<file path="config.mk">
export PLATFORM = ihp-sg13g2
export DESIGN_NAME = alu_op_sequencer
export DESIGN_NICKNAME = d
export VERILOG_FILES = /design/src/rtl/alu_op_sequencer.sv
export SDC_FILE = /design/constraint.sdc
export NUM_CORES = 1
export LEC_CHECK = 0
export ABC_CLOCK_PERIOD_IN_PS = 2100
export BUFFER_PORTS_ARGS = -buffer_cell sg13g2_buf_2
export CAP_MARGIN = 30
export CELL_PAD_IN_SITES_DETAIL_PLACEMENT = 1
export CELL_PAD_IN_SITES_GLOBAL_PLACEMENT = 2
export CORE_AREA = 24 24 236 239
export CTS_BUF_LIST = sg13g2_buf_4
export CTS_CLUSTER_DIAMETER = 200
export DETAILED_ROUTE_END_ITERATION = 6
export DIE_AREA = 0 0 260 263
export GPL_ROUTABILITY_DRIVEN = 1
export PLACE_DENSITY_LB_ADDON = 0.1
export SYNTH_ARGS = -nofsm -noshare
export SYNTH_HDL_FRONTEND = slang
export SYNTH_SLANG_ARGS = --single-unit
</file>
<file path="constraint.sdc">
create_clock -name clk -period 2.1 [get_ports clk]
set_clock_uncertainty 0.15 [all_clocks]
set_input_delay 0.42 -clock clk [delete_from_list [all_inputs] [get_ports clk]]
set_output_delay 0.42 -clock clk [all_outputs]
set_load 0.01 [all_outputs]
</file>
<file path="src/rtl/alu_op_sequencer.sv">
// Program buffer and issue FSM that steps a queued list of register-register ALU ops
// through the datapath, holding operands SETTLE cycles before a single write pulse.
module alu_op_sequencer #(
  parameter int unsigned DEPTH  = 8,
  parameter int unsigned SETTLE = 1
) (
  input  logic                     clk,
  input  logic                     reset,
  input  logic                     load_valid,
  input  logic [14:0]              load_instr,
  output logic                     load_ready,
  input  logic                     clear,
  input  logic                     start,
  output logic                     busy,
  output logic                     done,
  output logic [$clog2(DEPTH):0]   prog_count,
  output logic [3:0]               dp_rs,
  output logic [3:0]               dp_rt,
  output logic [3:0]               dp_rd,
  output logic [3:0]               dp_alu_control,
  output logic                     dp_wrReg,
  input  logic [31:0]              dp_result,
  output logic [31:0]              last_result
);

  localparam int unsigned PW = $clog2(DEPTH);
  localparam int unsigned SW = (SETTLE > 1) ? $clog2(SETTLE) : 1;

  localparam logic [1:0] StIdle  = 2'd0;
  localparam logic [1:0] StIssue = 2'd1;
  localparam logic [1:0] StWrite = 2'd2;
  localparam logic [1:0] StDone  = 2'd3;

  logic [1:0]    state_q, state_d;
  logic [PW:0]   count_d;
  logic [PW-1:0] pc_q, pc_d;
  logic [SW-1:0] settle_q, settle_d;
  logic          load_en;
  logic [14:0]   instr_d;
  logic          drive_ops;

  logic [14:0] prog_mem [DEPTH];

  always_comb begin
    state_d  = state_q;
    count_d  = prog_count;
    pc_d     = pc_q;
    settle_d = settle_q;
    load_en  = 1'b0;
    unique case (state_q)
      StIdle: begin
        // clear empties the buffer first, so a same-cycle start sees an empty program
        if (clear) begin
          count_d = '0;
          if (start) state_d = StDone;
        end else if (start) begin
          if (prog_count != '0) begin
            state_d  = StIssue;
            pc_d     = '0;
            settle_d = '0;
          end else begin
            state_d = StDone;
          end
        end else if (load_valid && load_ready) begin
          load_en = 1'b1;
          count_d = prog_count + (PW+1)'(1);
        end
      end
      StIssue: begin
        if (settle_q == SW'(SETTLE - 1)) state_d = StWrite;
        else                              settle_d = settle_q + SW'(1);
      end
      StWrite: begin
        if ({1'b0, pc_q} == prog_count - (PW+1)'(1)) begin
          state_d = StDone;
        end else begin
          pc_d     = pc_q + PW'(1);
          settle_d = '0;
          state_d  = StIssue;
        end
      end
      StDone: state_d = StIdle;
      default: state_d = StIdle;
    endcase
  end

  // Outputs are registered from next-state values so they line up with the state they describe
  assign instr_d   = prog_mem[pc_d];
  assign drive_ops = (state_d == StIssue) || (state_d == StWrite);

  always_ff @(posedge clk) begin
    if (load_en) prog_mem[prog_count[PW-1:0]] <= load_instr;
  end

  always_ff @(posedge clk) begin
    if (reset) begin
      state_q        <= StIdle;
      prog_count     <= '0;
      pc_q           <= '0;
      settle_q       <= '0;
      load_ready     <= 1'b1;
      busy           <= 1'b0;
      done           <= 1'b0;
      dp_rs          <= '0;
      dp_rt          <= '0;
      dp_rd          <= '0;
      dp_alu_control <= '0;
      dp_wrReg       <= 1'b0;
      last_result    <= '0;
    end else begin
      state_q    <= state_d;
      prog_count <= count_d;
      pc_q       <= pc_d;
      settle_q   <= settle_d;
      load_ready <= (state_d == StIdle) && (count_d < (PW+1)'(DEPTH));
      busy       <= (state_d != StIdle);
      done       <= (state_d == StDone);
      dp_wrReg   <= (state_d == StWrite);
      if (drive_ops) begin
        dp_rd          <= instr_d[11:8];
        dp_rs          <= instr_d[7:4];
        dp_rt          <= instr_d[3:0];
        dp_alu_control <= {1'b0, instr_d[14:12]};
      end else begin
        dp_rd          <= '0;
        dp_rs          <= '0;
        dp_rt          <= '0;
        dp_alu_control <= '0;
      end
      if (state_q == StWrite) last_result <= dp_result;
    end
  end

endmodule
</file>
==> Implementation_results.wiki, run 1 <==
{| class="wikitable"
! Metric !! Value
|-
| Distinct cells, synth || 34
|-
| Buffers on Ports || roughly 110
|-
| Die Width || around 260 µm
|-
| Gate count of the mapped netlist || between 700 and 800
|-
| Nature of the critical path endpoint || register
|-
| Unrepaired setup endpoints after global routing || no
|-
| R2R depth || 10
|-
| Sequential element share of the synthesized area || a little under three fifths
|-
| Critical-path cell with the highest stage delay || sg13g2_dfrbpq_1
|-
| Path category of the worst min-delay check || in -> reg
|-
| WP data arrival || between 2 and 2.5 ns
|-
| Final wirelength || ~31000 µm
|-
| Reg-to-reg critical path endpoint || dp_rd[2]$_SDFF_PP0_
|-
| Clock tree root driver cell || sg13g2_buf_4
|-
| Number of sinks driven by the clock tree || 180
|-
| Number of cells on the worst hold path || 3
|-
| Clock latency reported for the late side of the worst-skew pair || roughly 0.39 ns
|-
| Share of the cycle needed by the critical path after routing || 92.8%
|-
| CTS buffer count || ~50
|-
| Count of buffer and inverter cells on the critical path || 2
|-
| Post-route insts no fill || roughly 1100
|-
| Post-placement setup slack || a little over 0.06 ns
|-
| Maximum clock rate || between 500 and 600 MHz
|-
| Top cell family by delay on the critical path || compound AO/OA/AOI/OAI gates
|-
| Setup slack of the critical path after layout || between 0.15 and 0.2 ns
|-
| Num tapcells || 0
|-
| Number of top-level pins || about 110
|-
| Post-layout minimum cycle time || approximately 2 ns
|-
| Hold EP || last_result[24]$_SDFFE_PP0P_
|-
| Worst Min Path Start || dp_result[24]
|-
| Static Leakage || around 1600 nW
|-
| Result of the run || finished with violations
|-
| Fraction of the mapped netlist area in compound gates || under 10%
|-
| Average instance area after synthesis || around 22 µm²
|-
| Simple-gate area share of the yosys netlist || about 11%
|-
| H-tree depth reported by CTS || 5
|-
| Ratio of cells with drive above 1 in the final layout || around a quarter
|-
| Initial core utilization || 35.5%
|-
| Core Util, Final || a little over two fifths
|-
| Nets@finish || around 1100
|-
| Routed via count divided by cell count || a little over 5
|-
| PnR Total Power || about 7.4 mW
|-
| Total standard cell area after synthesis || about 16000 µm²
|-
| Maximum fanout along the worst path || 8
|-
| Normalized max-slew margin || 83.7%
|-
| Slew of the pin with the lowest slew margin || between 0.4 and 0.5 ns
|-
| List of cells traversed by the critical path || xnor2_1 -> mux2_1 -> a21oi_2 -> o21ai_1 -> a22oi_1 -> buf_8 -> buf_2 -> mux2_2 -> a21o_1 -> nor4_2
|-
| Reg2reg setup slack || between 0.15 and 0.2 ns
|-
| Routed wirelength normalized by instance count || 28.2 µm
|-
| Area added between synthesis and finish || 19.9%
|-
| Post-DP HPWL || roughly 23000 µm
|-
| Maximum number of pins on one net before global-route repair || 17
|-
| Post-Place Cells || approximately 1000
|-
| Source of the worst register-to-register timing path || prog_count[1]$_SDFFE_PP0P_
|-
| Vertical die dimension || about 260 µm
|-
| Failing checks || max-fanout violations
|-
| Detailed-routing iteration count for the pre-antenna-repair pass || 4
|-
| Top_reg_cell synth || sg13g2_dfrbpq_1
|-
| Number of max-fanout violations in the final report || 1
|-
| Number of storage elements in the synthesis netlist || 180
|-
| Count of fill cells added during filler insertion || roughly 3000
|-
| Drc violations || 0
|-
| Setup_tns || 0 ns
|-
| Final Max Slew Viols || 0
|-
| CTS tree || done
|-
| Kind of start point of the critical path || register
|-
| Combinational family with the most area after synthesis || multiplexers
|-
| Number of design-rule violations left by the first detailed-router iteration || between 200 and 250
|-
| ANT nets after route || 0
|-
| FP Rows || between 50 and 60
|-
| Critical Path RT || ~2.2 ns
|-
| Total die area || 68400 µm²
|-
| Share of the synthesized netlist area taken by xor and xnor gates || 0.365%
|-
| Grt total ovfl || 0
|-
| Fraction of synthesized area in multiplexers || between 20% and 30%
|-
| PwrDens || between 300 and 400 nW/µm²
|-
| Count of endpoints failing setup in the final report || 0
|-
| Delay of the slowest critical-path stage || between 0.2 and 0.3 ns
|-
| Vias post-DR || between 5000 and 6000
|-
| Worst IR drop on VDD || about 5.4 mV
|-
| Antenna diodes || 0
|-
| Core box area || 44800 µm²
|-
| Number of buffers on the longest clock path || 3
|-
| Reg clk slew, reported paths || about 0.05 ns
|-
| Wire length of the first global-routing pass || 48000 µm
|-
| Count of yosys warnings during synthesis || 1
|-
| Gp weighted congestion || roughly 0.55
|-
| Initial antenna violation count || 0
|-
| Number of hold-slack violations in the final timing report || 0
|-
| Vias in the first global route || between 6000 and 7000
|-
| Critical path start-end classification || reg -> reg
|-
| Total of max-cap violations || 0
|-
| GRT Overall Usage || between 6 and 7%
|}
## cells by family after synthesis
logic type,Yosys count
DFF,180
muxes,183
xor gates and xnor gates,4
other,2
AOI/OAI and AO/OA,73
buffers and inverters,103
and+or+nand+nor,181
## worst register-to-register path: stages, from the launching register on
cell and delay [ns]:
sg13g2_dfrbpq_1 0.26, sg13g2_xnor2_1 0.13, sg13g2_mux2_1 0.20, sg13g2_a21oi_2 0.09
sg13g2_o21ai_1 0.12, sg13g2_a22oi_1 0.14, sg13g2_buf_8 0.12, sg13g2_buf_2 0.15
sg13g2_mux2_2 0.21, sg13g2_a21o_1 0.13, sg13g2_nor4_2 0.09
## worst max path at each step
stage / start / to / slack, ns / cells past startpoint
3_5_place_dp: clear / dp_rd[1]$_SDFF_PP0_ / 0.06 / 11
2_1_floorplan: prog_count[1]$_SDFFE_PP0P_ / dp_rd[0]$_SDFF_PP0_ / 0.28 / 11
6_report: prog_count[1]$_SDFFE_PP0P_ / dp_rd[2]$_SDFF_PP0_ / 0.15 / 10
4_1_cts: prog_count[1]$_SDFFE_PP0P_ / dp_rt[3]$_SDFF_PP0_ / 0.06 / 11
5_1_grt: prog_count[1]$_SDFFE_PP0P_ / dp_rd[2]$_SDFF_PP0_ / 0.0009 / 11
3_3_place_gp: clear / dp_rt[3]$_SDFF_PP0_ / 0.08 / 11
## through the flow
step | hold slack [ns] | cell area (µm²)
after floorplan | 0.137 | 17200
after global placement | 0.135 | 17900
after detailed placement | 0.142 | 17900
after CTS | 0.0125 | 18700
after global routing | 0.000852 | 19100
final | 0.0495 | 19100
## report_power, final
group          internal [mW]  total, mW  switching (mW)
clock                  0.872       1.74           0.866
sequential              4.88       4.94          0.0588
combinational          0.369      0.700           0.331
## final cells by class
cell class                 count  area, µm²  area share (%)
inverter                      38        207            1.09
timing repair buffer         202       1970            10.3
clock buffer                  49        711            3.73
clock inverter                12       65.3           0.343
tie                          181       1310            6.89
multi-input combinational    441       5980            31.4
sequential                   180       8820            46.3
## repair_timing
item / 4_1_cts / 5_1_grt
hold buffers: 0 / 17
setup buffers: 0 / 5
hold endpoints to repair: 0 / 17
setup endpoints to repair: 0 / 15
gates resized for setup: 0 / 3
## registers in the layout, indices dropped and copies added, names as in the netlist
register / cells
done: 1
dp_rd: 4
busy: 1
last_result: 32
dp_rt: 4
dp_wrReg: 1
pc_q: 3
prog_count: 4
dp_alu_control: 3
state_q: 2
prog_mem: 120
dp_rs: 4
load_ready: 1
## cells in the mapped netlist (2+ instances only)
master             n  share of area, %
sg13g2_dfrbpq_1  180                55
sg13g2_mux2_1    143                16
sg13g2_nand2_1    70               3.2
sg13g2_a21oi_1    40               2.3
sg13g2_mux2_2     40               5.0
sg13g2_inv_1      38               1.3
sg13g2_nor2b_1    38               2.2
sg13g2_buf_1      34               1.6
sg13g2_a21o_1     19               1.5
sg13g2_nor4_2     15               2.1
sg13g2_buf_4      13               1.2
sg13g2_nor2b_2    13               1.0
sg13g2_buf_8      12               1.8
sg13g2_nor2_1     10              0.46
sg13g2_nand3_1     7              0.40
sg13g2_nor3_1      7              0.40
sg13g2_o21ai_1     7              0.40
sg13g2_nand2b_1    5              0.29
sg13g2_xnor2_1     4              0.37
sg13g2_a221oi_1    3              0.27
sg13g2_and2_1      3              0.17
sg13g2_buf_16      3              0.86
sg13g2_buf_2       3              0.17
sg13g2_nand2_2     3              0.21
sg13g2_nand4_1     3              0.21
sg13g2_or2_1       3              0.17
sg13g2_a21oi_2     2              0.18
sg13g2_a22oi_1     2              0.14
## cell usage in the layout (no fill, tap or decap), types with 2 or more instances in the layout
cell type | synthesis | routed
sg13g2_tiehi | 1 | 180
sg13g2_nor2_1 | 10 | 10
sg13g2_nor2b_1 | 38 | 38
sg13g2_dlygate4sd3_1 | 0 | 17
sg13g2_nand2_1 | 70 | 70
sg13g2_buf_8 | 12 | 5
sg13g2_nor2b_2 | 13 | 13
sg13g2_nor3_1 | 7 | 7
sg13g2_mux2_1 | 143 | 143
sg13g2_buf_4 | 13 | 53
sg13g2_and2_1 | 3 | 3
sg13g2_xnor2_1 | 4 | 4
sg13g2_a21oi_2 | 2 | 2
sg13g2_dfrbpq_1 | 180 | 180
sg13g2_a21oi_1 | 40 | 40
sg13g2_a22oi_1 | 2 | 2
sg13g2_or2_1 | 3 | 3
sg13g2_nand2_2 | 3 | 3
sg13g2_a221oi_1 | 3 | 3
sg13g2_mux2_2 | 40 | 40
sg13g2_inv_1 | 38 | 50
sg13g2_buf_2 | 3 | 130
sg13g2_buf_1 | 34 | 46
sg13g2_nand2b_1 | 5 | 5
sg13g2_a21o_1 | 19 | 19
sg13g2_nor4_2 | 15 | 15
sg13g2_nand3_1 | 7 | 7
sg13g2_nand4_1 | 3 | 3
sg13g2_o21ai_1 | 7 | 7
## metal layers
| metal | track usage (%) | routed length, µm | part of all wire [%] | up-vias |
|---|---|---|---|---|
| Metal1 | - | - | - | 3154 |
| Metal2 | 14.1 | 16000 | 51 | 2543 |
| Metal3 | 10.9 | 15000 | 48 | 18 |
| Metal4 | 0.0444 | 107 | 0.34 | 0 |
| Metal5 | 0 | 0 | 0 | - |
No activity file was read; power rests on OpenSTA's default activity.
==> inputs of run 2 (changes only) <==
--- a/config.mk
+++ b/config.mk
@@ -5,7 +5,7 @@
 export SDC_FILE = /design/constraint.sdc
 export NUM_CORES = 1
 export LEC_CHECK = 0
-export ABC_CLOCK_PERIOD_IN_PS = 2100
+export ABC_CLOCK_PERIOD_IN_PS = 1600
 export BUFFER_PORTS_ARGS = -buffer_cell sg13g2_buf_2
 export CAP_MARGIN = 30
 export CELL_PAD_IN_SITES_DETAIL_PLACEMENT = 1
==> constraint.sdc (replaced) <==
create_clock -name clk -period 1.6 [get_ports clk]
set_clock_uncertainty 0.15 [all_clocks]
set_input_delay 0.32 -clock clk [delete_from_list [all_inputs] [get_ports clk]]
set_output_delay 0.32 -clock clk [all_outputs]
set_load 0.01 [all_outputs]
==> Implementation_results.wiki, run 2 (same netlist as run 1, synthesis figures left out) <==
{| class="wikitable"
! Metric !! Value
|-
| Result of the run || finished with violations
|-
| Failing checks || max-fanout violations, negative setup slack
|-
| Post-DP HPWL || 24100 µm (+4.4%)
|-
| Count of endpoints failing setup in the final report || 15 (+15)
|-
| PwrDens || 472 nW/µm² (+22%)
|-
| WP data arrival || 1.96 ns (-0.09 ns)
|-
| Clock latency reported for the late side of the worst-skew pair || 0.40 ns (about the same)
|-
| Num tapcells || 0 (unchanged)
|-
| Kind of start point of the critical path || register
|-
| Worst IR drop on VDD || 4.23 mV (-22%)
|-
| Most frequent standard cell in the layout excluding fill and tap cells || sg13g2_tiehi
|-
| Area added between synthesis and finish || 32.0%
|-
| Cell area after placement || 18800 µm² (+4.7%)
|-
| Maximum fanout along the worst path || 8 (unchanged)
|-
| Initial core utilization || 35.5% (unchanged)
|-
| Path category of the worst min-delay check || in -> reg
|-
| Final Max Slew Viols || 0 (unchanged)
|-
| Final wirelength || 32100 µm (+3.2%)
|-
| Normalized max-slew margin || 92.1% (+8.4 points)
|-
| Grt total ovfl || 0 (unchanged)
|-
| Vias in the first global route || 7010 (+4.2%)
|-
| H-tree depth reported by CTS || 5 (unchanged)
|-
| Drc violations || 0 (unchanged)
|-
| ANT nets after route || 0 (unchanged)
|-
| Number of max-fanout violations in the final report || 1 (unchanged)
|-
| Critical Path RT || 1.71 ns (-0.49 ns)
|-
| Reg clk slew, reported paths || 0.05 ns (about the same)
|-
| Metal4 routed wirelength || 0 µm (-100%)
|-
| Routed via count divided by cell count || 4.99 (-3.8%)
|-
| Core Util, Final || 46.8% (+4.3 points)
|-
| Total die area || 68400 µm² (unchanged)
|-
| Static Leakage || 1540 nW (-5.3%)
|-
| Vias post-DR || 6018 (+5.3%)
|-
| Antenna diodes || 0 (unchanged)
|-
| Slew of the pin with the lowest slew margin || 0.197 ns (-0.212 ns)
|-
| GRT Overall Usage || 6.30% (+0.11 points)
|-
| Die Width || 260 µm (unchanged)
|-
| Gp weighted congestion || 0.546 (-0.53%)
|-
| Nets@finish || 1248 (+9.0%)
|-
| Share of the cycle needed by the critical path after routing || 116% (+23 points)
|-
| Detailed-routing iteration count for the pre-antenna-repair pass || 4 (unchanged)
|-
| Clock tree root driver cell || sg13g2_buf_4
|-
| Number of sinks driven by the clock tree || 180 (unchanged)
|-
| Buffers on Ports || 106 (unchanged)
|-
| Post-layout minimum cycle time || 1.85 ns (-0.0997 ns)
|-
| Core box area || 44800 µm² (unchanged)
|-
| Total of max-cap violations || 0 (unchanged)
|-
| Vertical die dimension || 263 µm (unchanged)
|-
| Area taken by flip-flops and latches || 8830 µm² (+0.10%)
|-
| Ratio of cells with drive above 1 in the final layout || 28.3% (+4.6 points)
|-
| Routed wirelength normalized by instance count || 26.6 µm (-5.7%)
|-
| Post-route insts no fill || 1207 (+9.4%)
|-
| Number of hold-slack violations in the final timing report || 0 (unchanged)
|-
| Post-Place Cells || 1071 (+5.0%)
|-
| Maximum number of pins on one net before global-route repair || 17 (unchanged)
|-
| FP Rows || 56 (unchanged)
|-
| Multi-input combinational cell area || 6070 µm² (+1.6%)
|-
| Setup slack of the critical path after layout || -0.248 ns (-0.400 ns)
|-
| Wire length of the first global-routing pass || 49500 µm (+3.1%)
|-
| Initial antenna violation count || 0 (unchanged)
|-
| Number of top-level pins || 108 (unchanged)
|-
| Flip-flop count of the largest register, all copies and words added || 120 (unchanged)
|-
| Commonest cells after routing, fill and taps aside || sg13g2_tiehi, sg13g2_dfrbpq_1, sg13g2_mux2_1
|-
| Critical path start-end classification || reg -> reg
|-
| Nature of the critical path endpoint || register
|-
| Maximum clock rate || 541 MHz (+5.4%)
|-
| CTS tree || done
|-
| Unrepaired setup endpoints after global routing || yes
|-
| CTS buffer count || 49 (unchanged)
|-
| Number of buffers on the longest clock path || 3 (unchanged)
|-
| Total non-filler cell area in the finished layout || 21000 µm² (+10%)
|-
| Wire length on Metal3 || 15300 µm (+1.5%)
|-
| Number of design-rule violations left by the first detailed-router iteration || 137 (-37%)
|-
| Count of fill cells added during filler insertion || 2901 (-3.2%)
|-
| WL Metal2 || 16900 µm (+5.5%)
|}
-- run 2: changes by cell type in the layout (fill, tap and decap cells not counted), sizes merged --
cell         previous run  this run
dlygate4sd3            17        45
inv                    50        51
buf                   234       309
-- run 2: what timing repair did --
item	in CTS	in global routing
endpoints found under the setup margin	85	145
hold endpoints to repair	36	45
resized for setup	26	42
hold buffers	33	12
pin swaps	7	18
setup buffers	12	24
-- run 2: where the power goes --
group          switching (mW)  total (mW)  internal (mW)
logic                   0.477        1.15          0.670
registers              0.0778        6.48           6.40
clock network            1.13        2.28           1.15
-- run 2: area by class of cell --
class / count / area share (%)
multi-input combinational: 441 / 28.9
clock inverter: 13 / 0.337
sequential: 180 / 42.1
inverter: 38 / 0.985
clock buffer: 49 / 3.39
timing repair buffer: 305 / 18.0
tie: 181 / 6.26
-- run 2: through the flow --
stage               power, mW  worst slack [ns]  setup TNS, ns  hold WS (ns)
floorplan                7.22            -0.110          -1.44         0.137
global placement         7.55            -0.289          -5.23         0.132
detailed placement       7.56            -0.289          -5.38         0.139
CTS                      9.93            -0.242          -3.37       0.00181
global route             10.3            -0.387          -6.45       0.00340
finish                   9.91            -0.248          -3.42        0.0393
-- run 2: worst paths after layout --
| check | startpoint | to | slack, ns | cells past startpoint |
|---|---|---|---|---|
| worst min register to register | last_result[21]$_SDFFE_PP0P_ | last_result[21]$_SDFFE_PP0P_ | 0.15 | 2 |
| worst max register to register | prog_count[0]$_SDFFE_PP0P_ | dp_rs[3]$_SDFF_PP0_ | -0.25 | 11 |
| worst min-delay path | load_instr[14] | prog_mem[6][14]$_DFFE_PP_ | 0.04 | 2 |
| worst max-delay path | prog_count[0]$_SDFFE_PP0P_ | dp_rs[3]$_SDFF_PP0_ | -0.25 | 11 |
-- run 2: critical path, stage by stage (launching register included) --
cell and delay [ns]:
sg13g2_dfrbpq_2 0.24, sg13g2_buf_1 0.09, sg13g2_nor3_2 0.14, sg13g2_a21o_1 0.15
sg13g2_a21o_1 0.13, sg13g2_nor2_2 0.05, sg13g2_a22oi_1 0.13, sg13g2_buf_8 0.15
sg13g2_buf_2 0.10, sg13g2_mux2_2 0.17, sg13g2_a21o_1 0.13, sg13g2_nor4_2 0.08
-- run 2: layer usage --
layer / track usage (%) / up-vias / part of all wire, %
Metal5: 0 / - / 0
Metal4: 0 / 0 / 0
Metal3: 10.9 / 0 / 47
Metal2: 14.7 / 2660 / 53
Metal1: - / 3358 / -
==> inputs of run 3 (changes only) <==
--- a/config.mk
+++ b/config.mk
@@ -10,11 +10,11 @@
 export CAP_MARGIN = 30
 export CELL_PAD_IN_SITES_DETAIL_PLACEMENT = 1
 export CELL_PAD_IN_SITES_GLOBAL_PLACEMENT = 2
-export CORE_AREA = 24 24 236 239
+export CORE_AREA = 24 24 227 230
 export CTS_BUF_LIST = sg13g2_buf_4
 export CTS_CLUSTER_DIAMETER = 200
 export DETAILED_ROUTE_END_ITERATION = 6
-export DIE_AREA = 0 0 260 263
+export DIE_AREA = 0 0 251 254
 export GPL_ROUTABILITY_DRIVEN = 1
 export PLACE_DENSITY_LB_ADDON = 0.1
 export SYNTH_ARGS = -nofsm -noshare
==> Implementation_results.wiki, run 3 (same netlist as run 1, synthesis figures left out) <==
{| class="wikitable"
! Metric !! Value
|-
| Wire length of the first global-routing pass || 52300 µm (+5.7%)
|-
| Total of max-cap violations || 0 (unchanged)
|-
| Clock tree root driver cell || sg13g2_buf_4
|-
| Normalized max-slew margin || 91.7% (-0.40 points)
|-
| Critical path start-end classification || reg -> reg
|-
| Number of top-level pins || 108 (unchanged)
|-
| Nature of the critical path endpoint || register
|-
| GRT Overall Usage || 7.08% (+0.78 points)
|-
| Number of sinks driven by the clock tree || 180 (unchanged)
|-
| Number of buffers on the longest clock path || 3 (unchanged)
|-
| Routed via count divided by cell count || 5.18 (+3.8%)
|-
| Clock latency reported for the late side of the worst-skew pair || 0.40 ns (about the same)
|-
| Number of design-rule violations left by the first detailed-router iteration || 221 (+61%)
|-
| PwrDens || 469 nW/µm² (-0.69%)
|-
| Num tapcells || 0 (unchanged)
|-
| Gp weighted congestion || 0.570 (+4.5%)
|-
| Setup slack of the critical path after layout || -0.337 ns (-0.0890 ns)
|-
| Ratio of cells with drive above 1 in the final layout || 27.9% (-0.48 points)
|-
| Initial core utilization || 39.2% (+3.7 points)
|-
| Die Width || 251 µm (-3.5%)
|-
| CTS tree || done
|-
| Drc violations || 0 (unchanged)
|-
| Total die area || 63800 µm² (-6.8%)
|-
| Grt total ovfl || 0 (unchanged)
|-
| Reg clk slew, reported paths || 0.05 ns (about the same)
|-
| Area added between synthesis and finish || 32.9%
|-
| Vias in the first global route || 7157 (+2.1%)
|-
| Maximum fanout along the worst path || 8 (unchanged)
|-
| CTS buffer count || 49 (unchanged)
|-
| WP data arrival || 2.05 ns (+0.09 ns)
|-
| Result of the run || finished with violations
|-
| Commonest cells after routing, fill and taps aside || sg13g2_tiehi, sg13g2_dfrbpq_1, sg13g2_mux2_1
|-
| Number of max-fanout violations in the final report || 1 (unchanged)
|-
| Static Leakage || 1260 nW (-18%)
|-
| Path category of the worst min-delay check || in -> reg
|-
| Post-Place Cells || 1058 (-1.2%)
|-
| Count of fill cells added during filler insertion || 2558 (-12%)
|-
| Setup_tns || -4.78 ns (-1.36 ns)
|-
| Worst IR drop on VDD || 9.06 mV (+110%)
|-
| Post-layout minimum cycle time || 1.94 ns (+0.0890 ns)
|-
| Buffers on Ports || 106 (unchanged)
|-
| Routed wirelength normalized by instance count || 28.1 µm (+5.5%)
|-
| Kind of start point of the critical path || register
|-
| Critical Path RT || 1.71 ns (about the same)
|-
| Total non-filler cell area in the finished layout || 21100 µm² (+0.63%)
|-
| FP Rows || 53 (-5.4%)
|-
| Antenna diodes || 0 (unchanged)
|-
| Final Max Slew Viols || 0 (unchanged)
|-
| Post-DP HPWL || 25300 µm (+5.3%)
|-
| Final wirelength || 34000 µm (+5.7%)
|-
| Initial antenna violation count || 0 (unchanged)
|-
| Maximum clock rate || 516 MHz (-4.6%)
|-
| Count of endpoints failing setup in the final report || 31 (+16)
|-
| Detailed-routing iteration count for the pre-antenna-repair pass || 4 (unchanged)
|-
| ANT nets after route || 0 (unchanged)
|-
| Cell area after placement || 18500 µm² (-1.3%)
|-
| Vias post-DR || 6265 (+4.1%)
|-
| Post-route insts no fill || 1210 (+0.25%)
|-
| Unrepaired setup endpoints after global routing || yes
|-
| Number of hold-slack violations in the final timing report || 0 (unchanged)
|-
| Slew of the pin with the lowest slew margin || 0.207 ns (+0.0100 ns)
|-
| Most frequent standard cell in the layout excluding fill and tap cells || sg13g2_tiehi
|-
| Core box area || 40600 µm² (-9.4%)
|-
| Maximum number of pins on one net before global-route repair || 17 (unchanged)
|-
| Share of the cycle needed by the critical path after routing || 121% (+5.6 points)
|-
| Flip-flop count of the largest register, all copies and words added || 120 (unchanged)
|-
| Nets@finish || 1251 (+0.24%)
|-
| Failing checks || max-fanout violations, negative setup slack
|-
| Vertical die dimension || 254 µm (-3.4%)
|-
| H-tree depth reported by CTS || 5 (unchanged)
|}
-- run 3: layer usage --
metal / GRT usage [%] / wire, µm / vias to the layer above
Metal1: - / - / 3374
Metal2: 17.5 / 18800 / 2843
Metal3: 11.4 / 14900 / 48
Metal4: 0 / 309 / 0
Metal5: 0 / 0 / -
-- run 3: power by group --
group          switching (mW)  internal [mW]
Sequential             0.0824           6.40
Combinational           0.496          0.651
Clock                    1.12           1.15
Total                    1.70           8.20
-- run 3: timing repair --
item | 4_1_cts | 5_1_grt
setup buffers | 35 | 23
resized for setup | 25 | 62
endpoints found under the setup margin | 134 | 148
hold buffers | 33 | 11
pin swaps | 23 | 31
hold endpoints to repair | 36 | 54
-- run 3: final timing paths --
path,slack (ns),start,to,depth (start not counted)
min reg2reg,0.15,last_result[15]$_SDFFE_PP0P_,last_result[15]$_SDFFE_PP0P_,2
max,-0.34,prog_count[0]$_SDFFE_PP0P_,dp_rs[2]$_SDFF_PP0_,13
max reg2reg,-0.34,prog_count[0]$_SDFFE_PP0P_,dp_rs[2]$_SDFF_PP0_,13
min,0.04,load_instr[10],prog_mem[2][10]$_DFFE_PP_,2
-- run 3: worst max-delay path: stages, from the launching register on --
cell and delay, ns:
sg13g2_dfrbpq_2 0.23, sg13g2_buf_1 0.09, sg13g2_nor3_2 0.11, sg13g2_buf_1 0.10, sg13g2_a21o_1 0.11, sg13g2_a21o_1 0.13, sg13g2_nor2_2 0.05, sg13g2_a22oi_1 0.11
sg13g2_buf_2 0.13, sg13g2_buf_16 0.09, sg13g2_buf_8 0.09, sg13g2_mux2_2 0.18, sg13g2_a21o_1 0.12, sg13g2_nor4_2 0.11
-- run 3: layout make-up --
class                           count  area, µm²  share of cell area [%]
Tie cell                          181       1310                    6.22
Multi-Input combinational cell    441       6070                    28.7
Timing Repair Buffer              308       3920                    18.6
Sequential cell                   180       8830                    41.8
Clock inverter                     13       70.8                   0.335
Clock buffer                       49        711                    3.37
Inverter                           38        207                   0.979
-- run 3: per-stage QoR --
step | util [%] | power (mW) | hold WS [ns] | setup slack [ns]
6_report | 52.0 | 9.90 | 0.0404 | -0.337
5_1_grt | 52.0 | 10.3 | 0.00721 | -0.457
4_1_cts | 50.0 | 9.91 | 0.000129 | -0.244
3_5_place_dp | 45.7 | 7.55 | 0.143 | -0.298
3_3_place_gp | 45.7 | 7.52 | 0.136 | -0.250
2_1_floorplan | - | 7.22 | 0.137 | -0.110
